`src/rtl/scr1_tcm_portb_arb.sv`:
```
// Port-B arbiter/sequencer for the dual-port TCM: shares one 1-cycle synchronous port between LSU (r0) and system bus (r1).
// Build option: define SCR1_TCM_ARB_RR_EN for round-robin arbitration; default is fixed priority with an r1 starvation guard.

module scr1_tcm_portb_arb #(
  parameter int unsigned SCR1_SIZE       = 32'h00010000,
  parameter int unsigned SCR1_DWIDTH     = 64,
  parameter int unsigned SCR1_DBYTES     = SCR1_DWIDTH / 8,
  parameter int unsigned SCR1_STARVE_LIM = 4,
  localparam int unsigned AW             = $clog2(SCR1_SIZE)
) (
  input  logic                   clk,
  input  logic                   rst_n,
  // requester 0 (LSU)
  input  logic                   r0_req,
  input  logic                   r0_we,
  input  logic [AW-1:3]          r0_addr,
  input  logic [SCR1_DBYTES-1:0] r0_be,
  input  logic [SCR1_DWIDTH-1:0] r0_wdata,
  output logic                   r0_ack,
  output logic                   r0_resp,
  output logic [SCR1_DWIDTH-1:0] r0_rdata,
  // requester 1 (DMA / debug system bus)
  input  logic                   r1_req,
  input  logic                   r1_we,
  input  logic [AW-1:3]          r1_addr,
  input  logic [SCR1_DBYTES-1:0] r1_be,
  input  logic [SCR1_DWIDTH-1:0] r1_wdata,
  output logic                   r1_ack,
  output logic                   r1_resp,
  output logic [SCR1_DWIDTH-1:0] r1_rdata,
  // memory port B
  output logic                   renb,
  output logic                   wenb,
  output logic [SCR1_DBYTES-1:0] webb,
  output logic [AW-1:3]          addrb,
  output logic [SCR1_DWIDTH-1:0] datab,
  input  logic [SCR1_DWIDTH-1:0] qb
);

  logic w_r1_pri;   // r1 wins a conflict this cycle
  logic w_gnt0;
  logic w_gnt1;
  logic w_rd_gnt;

  logic r_resp_vld;
  logic r_resp_own;
  logic r_resp_rd;

`ifdef SCR1_TCM_ARB_RR_EN
  logic r_last_gnt;

  // The requester that did not win the previous grant wins the next conflict.
  assign w_r1_pri = ~r_last_gnt;

  // Reset value 1 makes requester 0 the preferred one after reset.
  always_ff @(posedge clk or negedge rst_n) begin
    if (!rst_n) begin
      r_last_gnt <= 1'b1;
    end else if (w_gnt0 | w_gnt1) begin
      r_last_gnt <= w_gnt1;
    end
  end
`else
  localparam logic [3:0] STARVE_LIM = 4'(SCR1_STARVE_LIM);

  logic [3:0] r_starve_cnt;

  assign w_r1_pri = (r_starve_cnt == STARVE_LIM);

  // Counts consecutive denied r1 cycles; a dropped request or a grant restarts the count.
  // NOTE: state registers use non-blocking assignments so every flop samples pre-edge values.
  always_ff @(posedge clk or negedge rst_n) begin
    if (!rst_n) begin
      r_starve_cnt <= 4'd0;
    end else if (!r1_req || w_gnt1) begin
      r_starve_cnt <= 4'd0;
    end else begin
      r_starve_cnt <= r_starve_cnt + 4'd1;
    end
  end
`endif

  // NOTE: every output of this always_comb is given a default first, so no latch is inferred.
  always_comb begin
    w_gnt0 = 1'b0;
    w_gnt1 = 1'b0;
    if (rst_n) begin
      w_gnt1 = r1_req & (~r0_req | w_r1_pri);
      w_gnt0 = r0_req & ~w_gnt1;
    end
  end

  assign w_rd_gnt = (w_gnt0 & ~r0_we) | (w_gnt1 & ~r1_we);

  assign r0_ack = w_gnt0;
  assign r1_ack = w_gnt1;

  assign renb  = w_rd_gnt;
  assign wenb  = (w_gnt0 & r0_we) | (w_gnt1 & r1_we);
  assign addrb = w_gnt1 ? r1_addr  : r0_addr;
  assign webb  = w_gnt1 ? r1_be    : r0_be;
  assign datab = w_gnt1 ? r1_wdata : r0_wdata;

  // Response pipe: reloaded every cycle; an async reset drops any in-flight response.
  always_ff @(posedge clk or negedge rst_n) begin
    if (!rst_n) begin
      r_resp_vld <= 1'b0;
      r_resp_own <= 1'b0;
      r_resp_rd  <= 1'b0;
    end else begin
      r_resp_vld <= w_gnt0 | w_gnt1;
      r_resp_own <= w_gnt1;
      r_resp_rd  <= w_rd_gnt;
    end
  end

  assign r0_resp  = r_resp_vld & ~r_resp_own;
  assign r1_resp  = r_resp_vld &  r_resp_own;
  assign r0_rdata = r_resp_rd ? qb : '0;
  assign r1_rdata = r_resp_rd ? qb : '0;

endmodule

```
`config.mk`:
```
export PLATFORM = ihp-sg13g2
export DESIGN_NAME = scr1_tcm_portb_arb
export DESIGN_NICKNAME = d
export VERILOG_FILES = /design/src/rtl/scr1_tcm_portb_arb.sv
export SDC_FILE = /design/constraint.sdc
export NUM_CORES = 1
export LEC_CHECK = 0
export BUFFER_PORTS_ARGS = -buffer_cell sg13g2_buf_1
export CAP_MARGIN = 20
export CORE_MARGIN = 24
export CORE_UTILIZATION = 31
export DETAILED_ROUTE_END_ITERATION = 7
export GPL_TIMING_DRIVEN = 0
export PLACE_DENSITY_LB_ADDON = 0.15
export SLEW_MARGIN = 10
export SYNTH_ARGS = -nofsm -noshare
export SYNTH_HDL_FRONTEND = slang
export SYNTH_SLANG_ARGS = --single-unit
```
`constraint.sdc`:
```
create_clock -name clk -period 4.3 [get_ports clk]
set_input_delay 1.29 -clock clk [delete_from_list [all_inputs] [get_ports clk]]
set_output_delay 1.29 -clock clk [all_outputs]
set_load 0.1 [all_outputs]
```
==> results.md, run 1 <==
* Routability cong. at 0.788
* Slew margin rel. at 81.1%
* Wirelength, routed at 26.7 mm
* Status: completed
* Clock network power share at 5.8%
* Clock latency on the worst-skew pair at 0.16 ns
* Area delta synth->final at 98.4%
* Period minus WS final at 4.17 ns
* Setup crit end kind: primary output
* Clock Sinks at 7
* Static Leak at 291 nW
* Number of antenna-violating nets in the routed design at 0
* Register share of total power at 13.0%
* CP max stage cell: mux2_1
* Most used cell, CP: buf_1
* Layout fillers at 604
* Final setup TNS at 0 ns
* Die area at 24,400 um^2
* Dpl hpwl at 25.5 mm
* First-pass GRT wire length at 34.3 mm
* Commonest cells post-synth: 79 x mux2_1, 71 x buf_1, 65 x and2_1
* Psw at 464 uW
* Sequence of cells on the critical path: buf_1 > buf_1 > and3_1 > buf_8 > buf_16 > buf_2 > buf_16 > buf_1 > mux2_1 > buf_2
* Startpoint types: primary input
* RSZ-0062 raised after global routing: false
* Clock-pin slew on the worst setup and hold paths at 0.03 ns
* Crit-path max cell delay at 0.23 ns
* Hold Crit Class: reg -> reg
* GRT Residual Overflow at 0
* Vias per cell at 4.75
* Initial core utilization at 32.9%
* Crit path buf inv count at 8
* WL per Instance at 35.7 um
* Routed length on Metal2 at 13.0 mm
* Worst EP arrival at 2.88 ns
* Final setup viols at 0
* Non-Filler Instances at 747
* H-tree levels at 1
* Pint at 249 uW
* Cell variety after synth at 20
* Maximum vdd drop at 1640 uV
* PwrDens at 99.2 nW/um^2
* Crit share post-route at 97.1%
* CP Data Required Time at 3.01 ns
* Worst-case reg-to-reg path depth at 6
* Max-slew violations at 0
* Kind of critical path: in -> out
* Num tapcells at 0
* Mapped Cells at 267
* Total vias in the final route at 3,546
* Final nets at 988
* Syn_nets at 507
* Levels on crit path at 10
* Core ar. at 11,000 um^2
* Clk root buf: buf_4
* Port-buffer cells at 458
* Number of global-route vias before repair at 3,447
* Yosys top cell area share at 39.6%
* Site Rows at 27
* Synth Flop Type: dfrbpq_1
* Max Clk Rate at 240 MHz
* CTS max path bufs at 2
* Combinational group share of total power at 81.2%
* Synth warn at 1
* Placed Instances at 743
* GRT Total Usage at 13.7%
* Switching Share at 65.0%
* Hold Path Depth at 1
* CTS tree: done
* Pins over their fanout limit at 0
* Post-synthesis sequential area ratio at 9.47%
* Die Span X at 156 um
* Post-Syn Area at 3620 um^2
* Cell taking the most area after synthesis: mux2_1
* Wire length on Metal3 at 12.6 mm
* Initial antenna violation count at 0
* Top post-synthesis cells by area: mux2_1 40%, and2_1 16%, buf_1 14%
* Fraction of layout cells with a size suffix above 1 at 7.36%
* DRC at 0
* Diode count at 0
* Sequential Area at 343 um^2
* Worst-Margin Slew at 0.473 ns
* Fin. Hold Viols at 0
* I/O pins at 459
* Largest net degree at the start of global routing at 9
* Syn avg cell area at 13.6 um^2
* Delay-heaviest family, CP: buffers and inverters
* Area of the multi-input gates at 2400 um^2
* Max-Cap Viols at 0
* Yosys reg bits at 7
* Drt pass-1 iters at 5
* Num CTS Buffers at 3
* DIE HEIGHT at 156 um
* Final Skew at 0.000770 ns
* DRT iter0 DRCs at 180
* WL Metal4 at 1.09 mm
* Most frequent cell after synthesis: mux2_1
* Crit path max fanout at 8
==> per-stage QoR <==
step | utilization [%] | instance area [um^2] | worst slack [ns] | total power, mW | hold WS (ns)
floorplan | - | 3620 | 0.790 | 0.537 | 0.269
global placement | 63.0 | 6950 | 0.522 | 0.660 | 0.289
detailed placement | 64.2 | 7080 | -0.122 | 0.667 | 0.289
CTS | 64.7 | 7140 | 0.0437 | 0.710 | 0.305
global route | 65.2 | 7190 | 0.0433 | 0.737 | 0.324
finish | 65.2 | 7190 | 0.125 | 0.713 | 0.303
==> kinds of logic after synthesis <==
logic type      share of synthesized area, %
buf+inv                                 24.2
simple gates                            20.7
flops                                   9.47
xor+xnor                               0.802
compound gates                          1.95
mux                                     42.9
==> final timing paths <==
check | from | endpoint | slack, ns
min reg2reg | r_starve_cnt[0]$_DFF_PN0_ | r_starve_cnt[0]$_DFF_PN0_ | 0.30
max in group asynchronous | rst_n | r_resp_own$_DFF_PN0_ | 2.78
min in group asynchronous | rst_n | r_starve_cnt[0]$_DFF_PN0_ | 1.45
min | r_starve_cnt[0]$_DFF_PN0_ | r_starve_cnt[0]$_DFF_PN0_ | 0.30
max reg2reg | r_starve_cnt[2]$_DFF_PN0_ | r_resp_own$_DFF_PN0_ | 3.05
max | rst_n | datab[30] | 0.13
==> sequential cells by signal, indices dropped and copies added, names as in the netlist <==
name,count
r_starve_cnt,4
r_resp_own,1
r_resp_rd,1
r_resp_vld,1
==> layout make-up <==
type	count	area share (%)
Timing Repair Buffer	476	48.9
Inverter	3	0.227
Clock inverter	1	0.0758
Multi-Input combinational cell	176	33.4
Clock buffer	3	0.606
Sequential cell	7	4.77
Buffer	81	12.0
==> layer usage <==
metal / global-route usage (%) / share of wire, %
Metal2: 33.1 / 49
Metal3: 22.3 / 47
Metal4: 0.774 / 4.1
Metal5: 0 / 0
==> power groups by stage <==
stage                     logic, mW  registers [mW]  clock network (mW)
after floorplan               0.444          0.0933                   0
after global placement        0.566          0.0934                   0
after detailed placement      0.574          0.0934                   0
after CTS                     0.575          0.0927              0.0417
after global routing          0.600          0.0929              0.0443
final                         0.579          0.0927              0.0411
==> worst reg2reg max path: stages, from the launching register on <==
cell      delay (ns)
dfrbpq_1        0.20
nor2b_2         0.14
a21o_2          0.13
and3_1          0.15
buf_8           0.10
buf_8           0.08
buf_1           0.24
==> cells in the final DEF, fill, tap and decap left out, drive strengths merged <==
cell,synthesis,routed
inv,3,4
and2,65,65
and3,3,3
buf,81,560
a21oi,3,3
nand3,4,4
nand2,1,1
dfrbpq,7,7
nor2,6,6
o21ai,2,2
nor2b,3,3
a21o,1,1
mux2,85,85
a22oi,1,1
xor2,2,2
==> timing repair <==
action,4_1_cts,5_1_grt
resized for setup,6,27
hold buffers,0,0
setup buffers,0,0
endpoints found under the setup margin,32,27
(Power assumes the default switching activity.)
==> run 2, diff against run 1 <==
==> constraint.sdc (replaced) <==
create_clock -name clk -period 4.3 [get_ports clk]
set_input_delay 1.29 -clock clk [delete_from_list [all_inputs] [get_ports clk]]
set_output_delay 1.29 -clock clk [all_outputs]
set_load 0.01 [all_outputs]
==> run 2 against run 1 <==
Final cell count unchanged. Critical endpoint unchanged. Flip-flop and latch count unchanged. Maximum frequency increased by 3.0%. Clock skew about the same. Utilization decreased by 0.53 points. Die area unchanged. Global-route usage about the same. Total power decreased by 47%. Non-clock buffer count unchanged. Combinational power decreased by 58%.
==> results.md, run 2 (synthesis gave the netlist of run 1 again) <==
* Diode count at 0 (unchanged)
* RSZ-0062 raised after global routing: false
* Wire length on Metal3 at 12.5 mm (-0.54%)
* Crit share post-route at 94.3% (-2.8 points)
* Clock Sinks at 7 (unchanged)
* Total vias in the final route at 3,559 (+0.37%)
* Crit path max fanout at 8 (unchanged)
* Num tapcells at 0 (unchanged)
* Port-buffer cells at 458 (unchanged)
* Maximum vdd drop at 1490 uV (-9.2%)
* Post-CTS Setup Bufs at 0 (unchanged)
* Combinational group share of total power at 64.4% (-17 points)
* PostCTS Resize Cnt at 0 (-6)
* DIE HEIGHT at 156 um (unchanged)
* CTS max path bufs at 2 (unchanged)
* Power Total at 376 uW (-47%)
* CTS tree: done
* Pint at 244 uW (-1.9%)
* Final core occ at 64.7% (-0.53 points)
* Clock latency on the worst-skew pair at 0.16 ns (about the same)
* Routability cong. at 0.788 (unchanged)
* Die area at 24,400 um^2 (unchanged)
* Final setup viols at 0 (unchanged)
* Initial core utilization at 32.9% (unchanged)
* Final Skew at 0.000699 ns (-0.0000710 ns)
* Period minus WS final at 4.05 ns (-0.122 ns)
* Worst-Margin Slew at 0.278 ns (-0.195 ns)
* Fraction of layout cells with a size suffix above 1 at 3.08% (-4.3 points)
* Static Leak at 294 nW (+0.99%)
* Vias per cell at 4.76 (+0.37%)
* CP Data Required Time at 3.01 ns (about the same)
* PwrDens at 52.7 nW/um^2 (-47%)
* Die Span X at 156 um (unchanged)
* Fin. Hold Viols at 0 (unchanged)
* Switching Share at 35.0% (-30 points)
* Num CTS Buffers at 3 (unchanged)
* Commonest non-fill, non-tap cells in the layout: 546 x buf_1, 79 x mux2_1, 65 x and2_1, 7 x dfrbpq_1, 6 x mux2_2
* Core ar. at 11,000 um^2 (unchanged)
* WL per Instance at 35.4 um (-0.83%)
* Setup crit end: datab[30]
* CTS hold repair buffers at 0 (unchanged)
* Worst EP arrival at 2.76 ns (-0.12 ns)
* DRT iter0 DRCs at 166 (-7.8%)
* Final nets at 988 (unchanged)
* GRT Total Usage at 13.7% (about the same)
* Hold Crit Class: reg -> reg
* Register share of total power at 24.7% (+12 points)
* Startpoint types: primary input
* Max FFs per register at 4 (unchanged)
* Setup crit start: rst_n
* Max-slew violations at 0 (unchanged)
* H-tree levels at 1 (unchanged)
* Layout fillers at 598 (-0.99%)
* Max-Cap Viols at 0 (unchanged)
* Setup crit end kind: primary output
* Wirelength, routed at 26.5 mm (-0.83%)
* Placed Instances at 743 (unchanged)
* Initial antenna violation count at 0 (unchanged)
* Kind of critical path: in -> out
* Commonest non-fill, non-tap cell in the layout: buf_1
* Dpl hpwl at 25.5 mm (unchanged)
* Number of global-route vias before repair at 3,448 (+0.029%)
* Max Clk Rate at 247 MHz (+3.0%)
* Status: completed
* Routed length on Metal2 at 12.9 mm (-0.38%)
* Non-Filler Instances at 747 (unchanged)
* Psw at 132 uW (-72%)
* Number of antenna-violating nets in the routed design at 0 (unchanged)
* Clk root buf: buf_4
* Drt pass-1 iters at 4 (-1)
* WL Metal4 at 985 um (-9.6%)
* Site Rows at 27 (unchanged)
* DRC at 0 (unchanged)
* Pins over their fanout limit at 0 (unchanged)
* Worst-case reg-to-reg path depth at 6 (unchanged)
* Final setup TNS at 0 ns (unchanged)
* Largest Register: r_starve_cnt
* Flop-to-flop setup slack at 3.05 ns (about the same)
* I/O pins at 459 (unchanged)
* Clock-pin slew on the worst setup and hold paths at 0.03 ns (about the same)
* GRT Residual Overflow at 0 (unchanged)
* Clock network power share at 10.9% (+5.1 points)
* Reg2reg end: r_resp_own$_DFF_PN0_
* Slew margin rel. at 88.9% (+7.8 points)
* Critical R2R Launch: r_starve_cnt[2]$_DFF_PN0_
* First-pass GRT wire length at 34.3 mm (about the same)
* Area delta synth->final at 96.8%
* Largest net degree at the start of global routing at 9 (unchanged)
## run 2: critical path: stages
cell and delay, ns:
buf_1 0.06, buf_1 0.16, and3_1 0.19, buf_8 0.10, buf_16 0.07, buf_2 0.20
buf_16 0.13, buf_1 0.21, mux2_1 0.23, buf_1 0.11
## run 2: power groups by stage
stage | combinational [mW] | clock [mW] | sequential (mW)
2_1_floorplan | 0.114 | 0 | 0.0932
3_3_place_gp | 0.236 | 0 | 0.0934
3_5_place_dp | 0.243 | 0 | 0.0934
4_1_cts | 0.244 | 0.0417 | 0.0927
5_1_grt | 0.264 | 0.0443 | 0.0929
6_report | 0.242 | 0.0410 | 0.0927
## run 2: cell type report
type	instances	area [um^2]	share of cell area, %
Timing Repair Buffer	476	3460	48.5
Inverter	3	16.3	0.229
Clock buffer	3	43.5	0.611
Clock inverter	1	5.44	0.0764
Multi-Input combinational cell	176	2400	33.7
Sequential cell	7	343	4.81
Buffer	81	860	12.1
## run 2: metrics by stage
stage	setup WS, ns	area (um^2)	hold WS [ns]
6_report	0.247	7130	0.304
5_1_grt	0.146	7130	0.324
4_1_cts	0.0521	7130	0.305
3_5_place_dp	0.0843	7080	0.289
3_3_place_gp	0.730	6950	0.289
2_1_floorplan	1.03	3620	0.269
## run 2: worst min path at each step
stage | startpoint | to | slack, ns | cells past startpoint
floorplan | r_starve_cnt[0]$_DFF_PN0_ | r_starve_cnt[0]$_DFF_PN0_ | 0.27 | 1
global placement | r_starve_cnt[0]$_DFF_PN0_ | r_starve_cnt[0]$_DFF_PN0_ | 0.29 | 1
detailed placement | r_starve_cnt[0]$_DFF_PN0_ | r_starve_cnt[0]$_DFF_PN0_ | 0.29 | 1
CTS | r_starve_cnt[0]$_DFF_PN0_ | r_starve_cnt[0]$_DFF_PN0_ | 0.31 | 1
global route | r_starve_cnt[0]$_DFF_PN0_ | r_starve_cnt[0]$_DFF_PN0_ | 0.32 | 1
finish | r_starve_cnt[0]$_DFF_PN0_ | r_starve_cnt[0]$_DFF_PN0_ | 0.30 | 1
## run 2: metal layers
layer / GRT usage [%] / up-vias / part of all wire, %
Metal1: - / 1788 / -
Metal2: 33.1 / 1638 / 49
Metal3: 22.3 / 133 / 47
Metal4: 0.774 / 0 / 3.7
Metal5: 0 / - / 0
==> run 3, diff against run 2 <==
--- a/config.mk
+++ b/config.mk
@@ -10,7 +10,6 @@
 export CORE_MARGIN = 24
 export CORE_UTILIZATION = 31
 export DETAILED_ROUTE_END_ITERATION = 7
-export GPL_TIMING_DRIVEN = 0
 export PLACE_DENSITY_LB_ADDON = 0.15
 export SLEW_MARGIN = 10
 export SYNTH_ARGS = -nofsm -noshare
==> run 3 against run 2 <==
Clock skew increased by 0.00081 ns. Critical path type unchanged. Flip-flop and latch count stayed put. Wire length fell by 3.6%. Register-to-register slack lost 0.05 ns. Via count decreased by 7.7%. Non-clock buffer count is 70 lower. Clock power rose by 2%. Combinational power is 9.5% lower. Highest routed layer unchanged. Total power fell by 6.0%. Design area is 11% lower. Sequential power grew 0.4%. Worst setup slack gained 0.18 ns.
==> results.md, run 3 (synthesis gave the netlist of run 1 again) <==
* Core ar. at 11,000 um^2 (unchanged)
* Kind of critical path: in -> out
* Commonest non-fill, non-tap cell in the layout: buf_1
* WHS Endpoint: r_starve_cnt[0]$_DFF_PN0_
* Reg2reg end: r_resp_own$_DFF_PN0_
* Static Leak at 327 nW (+11%)
* Number of antenna-violating nets in the routed design at 0 (unchanged)
* Non-Filler Instances at 677 (-9.4%)
* CTS hold repair buffers at 0 (unchanged)
* Maximum vdd drop at 1170 uV (-21%)
* CP max stage cell: buf_1
* Max-slew violations at 0 (unchanged)
* Worst EP arrival at 2.58 ns (-0.18 ns)
* Clock-pin slew on the worst setup and hold paths at 0.03 ns (about the same)
* CTS max path bufs at 2 (unchanged)
* Power Total at 353 uW (-6.0%)
* Site Rows at 27 (unchanged)
* Dpl hpwl at 24.7 mm (-3.1%)
* Port-buffer cells at 458 (unchanged)
* RSZ-0062 raised after global routing: false
* Setup crit end kind: primary output
* WL per Instance at 37.7 um (+6.4%)
* Crit share post-route at 90.1% (-4.2 points)
* Number of global-route vias before repair at 3,291 (-4.6%)
* CTS tree: done
* Area delta synth->final at 75.2%
* Diode count at 0 (unchanged)
* Die Span X at 156 um (unchanged)
* Startpoint types: primary input
* Max-Cap Viols at 0 (unchanged)
* Status: completed
* Final Cell Area at 6340 um^2 (-11%)
* Max Clk Rate at 258 MHz (+4.7%)
* Routability cong. at 0.774 (-1.7%)
* PwrDens at 55.7 nW/um^2 (+5.6%)
* Crit-path max cell delay at 0.26 ns (+0.03 ns)
* Total vias in the final route at 3,285 (-7.7%)
* Placed Instances at 673 (-9.4%)
* Slew margin rel. at 90.3% (+1.4 points)
* Placed Area at 6300 um^2 (-11%)
* Layout fillers at 647 (+8.2%)
* I/O pins at 459 (unchanged)
* DRT iter0 DRCs at 195 (+17%)
* Initial antenna violation count at 0 (unchanged)
* First-pass GRT wire length at 32.9 mm (-4.1%)
* Period minus WS final at 3.87 ns (-0.181 ns)
* GRT Total Usage at 13.2% (-0.55 points)
* H-tree levels at 1 (unchanged)
* Clk root buf: buf_4
* Fraction of layout cells with a size suffix above 1 at 1.77% (-1.3 points)
* Flop-to-flop setup slack at 3.00 ns (-0.05 ns)
* Clock latency on the worst-skew pair at 0.16 ns (about the same)
* Crit path max fanout at 8 (unchanged)
* Clock Sinks at 7 (unchanged)
* DIE HEIGHT at 156 um (unchanged)
* Sequence of cells on the critical path: buf_1 > inv_1 > a21o_2 > and3_1 > buf_1 > buf_1 > mux2_1 > buf_1
* Final setup viols at 0 (unchanged)
* Critical R2R Launch: r_starve_cnt[2]$_DFF_PN0_
* Largest net degree at the start of global routing at 9 (unchanged)
* Hold path startpoint: r_starve_cnt[0]$_DFF_PN0_
* Final Skew at 0.00151 ns (+0.000814 ns)
* Num tapcells at 0 (unchanged)
* GRT Residual Overflow at 0 (unchanged)
* Wirelength, routed at 25.5 mm (-3.6%)
* Final nets at 918 (-7.1%)
* Most used cell, CP: buf_1
* Hold Crit Class: reg -> reg
* Commonest non-fill, non-tap cells in the layout: 487 x buf_1, 79 x mux2_1, 65 x and2_1, 7 x dfrbpq_1, 6 x mux2_2
* Hold Path Depth at 1 (unchanged)
* Die area at 24,400 um^2 (unchanged)
* Worst-Margin Slew at 0.244 ns (-0.0341 ns)
* PostCTS Resize Cnt at 0 (unchanged)
* Pins over their fanout limit at 0 (unchanged)
* Worst-case reg-to-reg path depth at 5 (-1)
* Vias per cell at 4.85 (+1.8%)
* Max FFs per register at 4 (unchanged)
* Drt pass-1 iters at 4 (unchanged)
* Post-CTS Setup Bufs at 0 (unchanged)
* Initial core utilization at 32.9% (unchanged)
* DRC at 0 (unchanged)
* CP Data Required Time at 3.01 ns (about the same)
* Fin. Hold Viols at 0 (unchanged)
* Largest Register: r_starve_cnt
* Final setup TNS at 0 ns (unchanged)
* Num CTS Buffers at 3 (unchanged)
## run 3: cell types whose count changed in the layout (fill, tap and decap cells not counted), sizes merged
cell  previous run  this run
buf            560       490
## run 3: cell type report
| type | instances | area, um^2 | share of cell area (%) |
|---|---|---|---|
| inverters | 3 | 16.3 | 0.257 |
| flip-flops and latches | 7 | 343 | 5.40 |
| repair buffers | 487 | 3530 | 55.7 |
| multi-input cells | 176 | 2400 | 37.9 |
| clock buffers | 3 | 43.5 | 0.686 |
| clock inverters | 1 | 5.44 | 0.0858 |
## run 3: per-layer routing
| layer | wire length [um] | track usage [%] | up-vias |
|---|---|---|---|
| Metal2 | 12800 | 32.2 | 1524 |
| Metal5 | 0 | 0 | - |
| Metal3 | 11900 | 21.2 | 113 |
| Metal1 | - | - | 1648 |
| Metal4 | 845 | 0.510 | 0 |
## run 3: power breakdown
group	switching [mW]	total (mW)	internal [mW]
logic	0.109	0.219	0.110
clock network	0.0153	0.0417	0.0261
registers	0.00170	0.0931	0.0914
## run 3: how the worst max path moves through the flow
stage                     startpoint  cells after the start  slack (ns)        end
after global placement        r0_req                      8        0.49  addrb[10]
after detailed placement      r0_req                      8        0.42   datab[0]
after floorplan               r0_req                      7        1.03  datab[14]
after global routing          r0_req                      8        0.29   datab[0]
after CTS                     r0_req                      8        0.41   datab[0]
final                         r0_req                      8        0.43    webb[5]
## run 3: stage by stage
stage                     hold slack, ns  worst slack, ns  utilization (%)
final                              0.297            0.428             57.6
after global routing               0.325            0.292             57.6
after CTS                          0.304            0.409             57.6
after detailed placement           0.293            0.415             57.1
after global placement             0.291            0.490             57.1
after floorplan                    0.269             1.03                -
## run 3: worst max-delay path: cells and delay by family
family | cells | cell delay (ns)
buffers and inverters | 5 | 0.73
AND/OR/NAND/NOR | 1 | 0.22
multiplexers | 1 | 0.23
AO/OA/AOI/OAI | 1 | 0.10
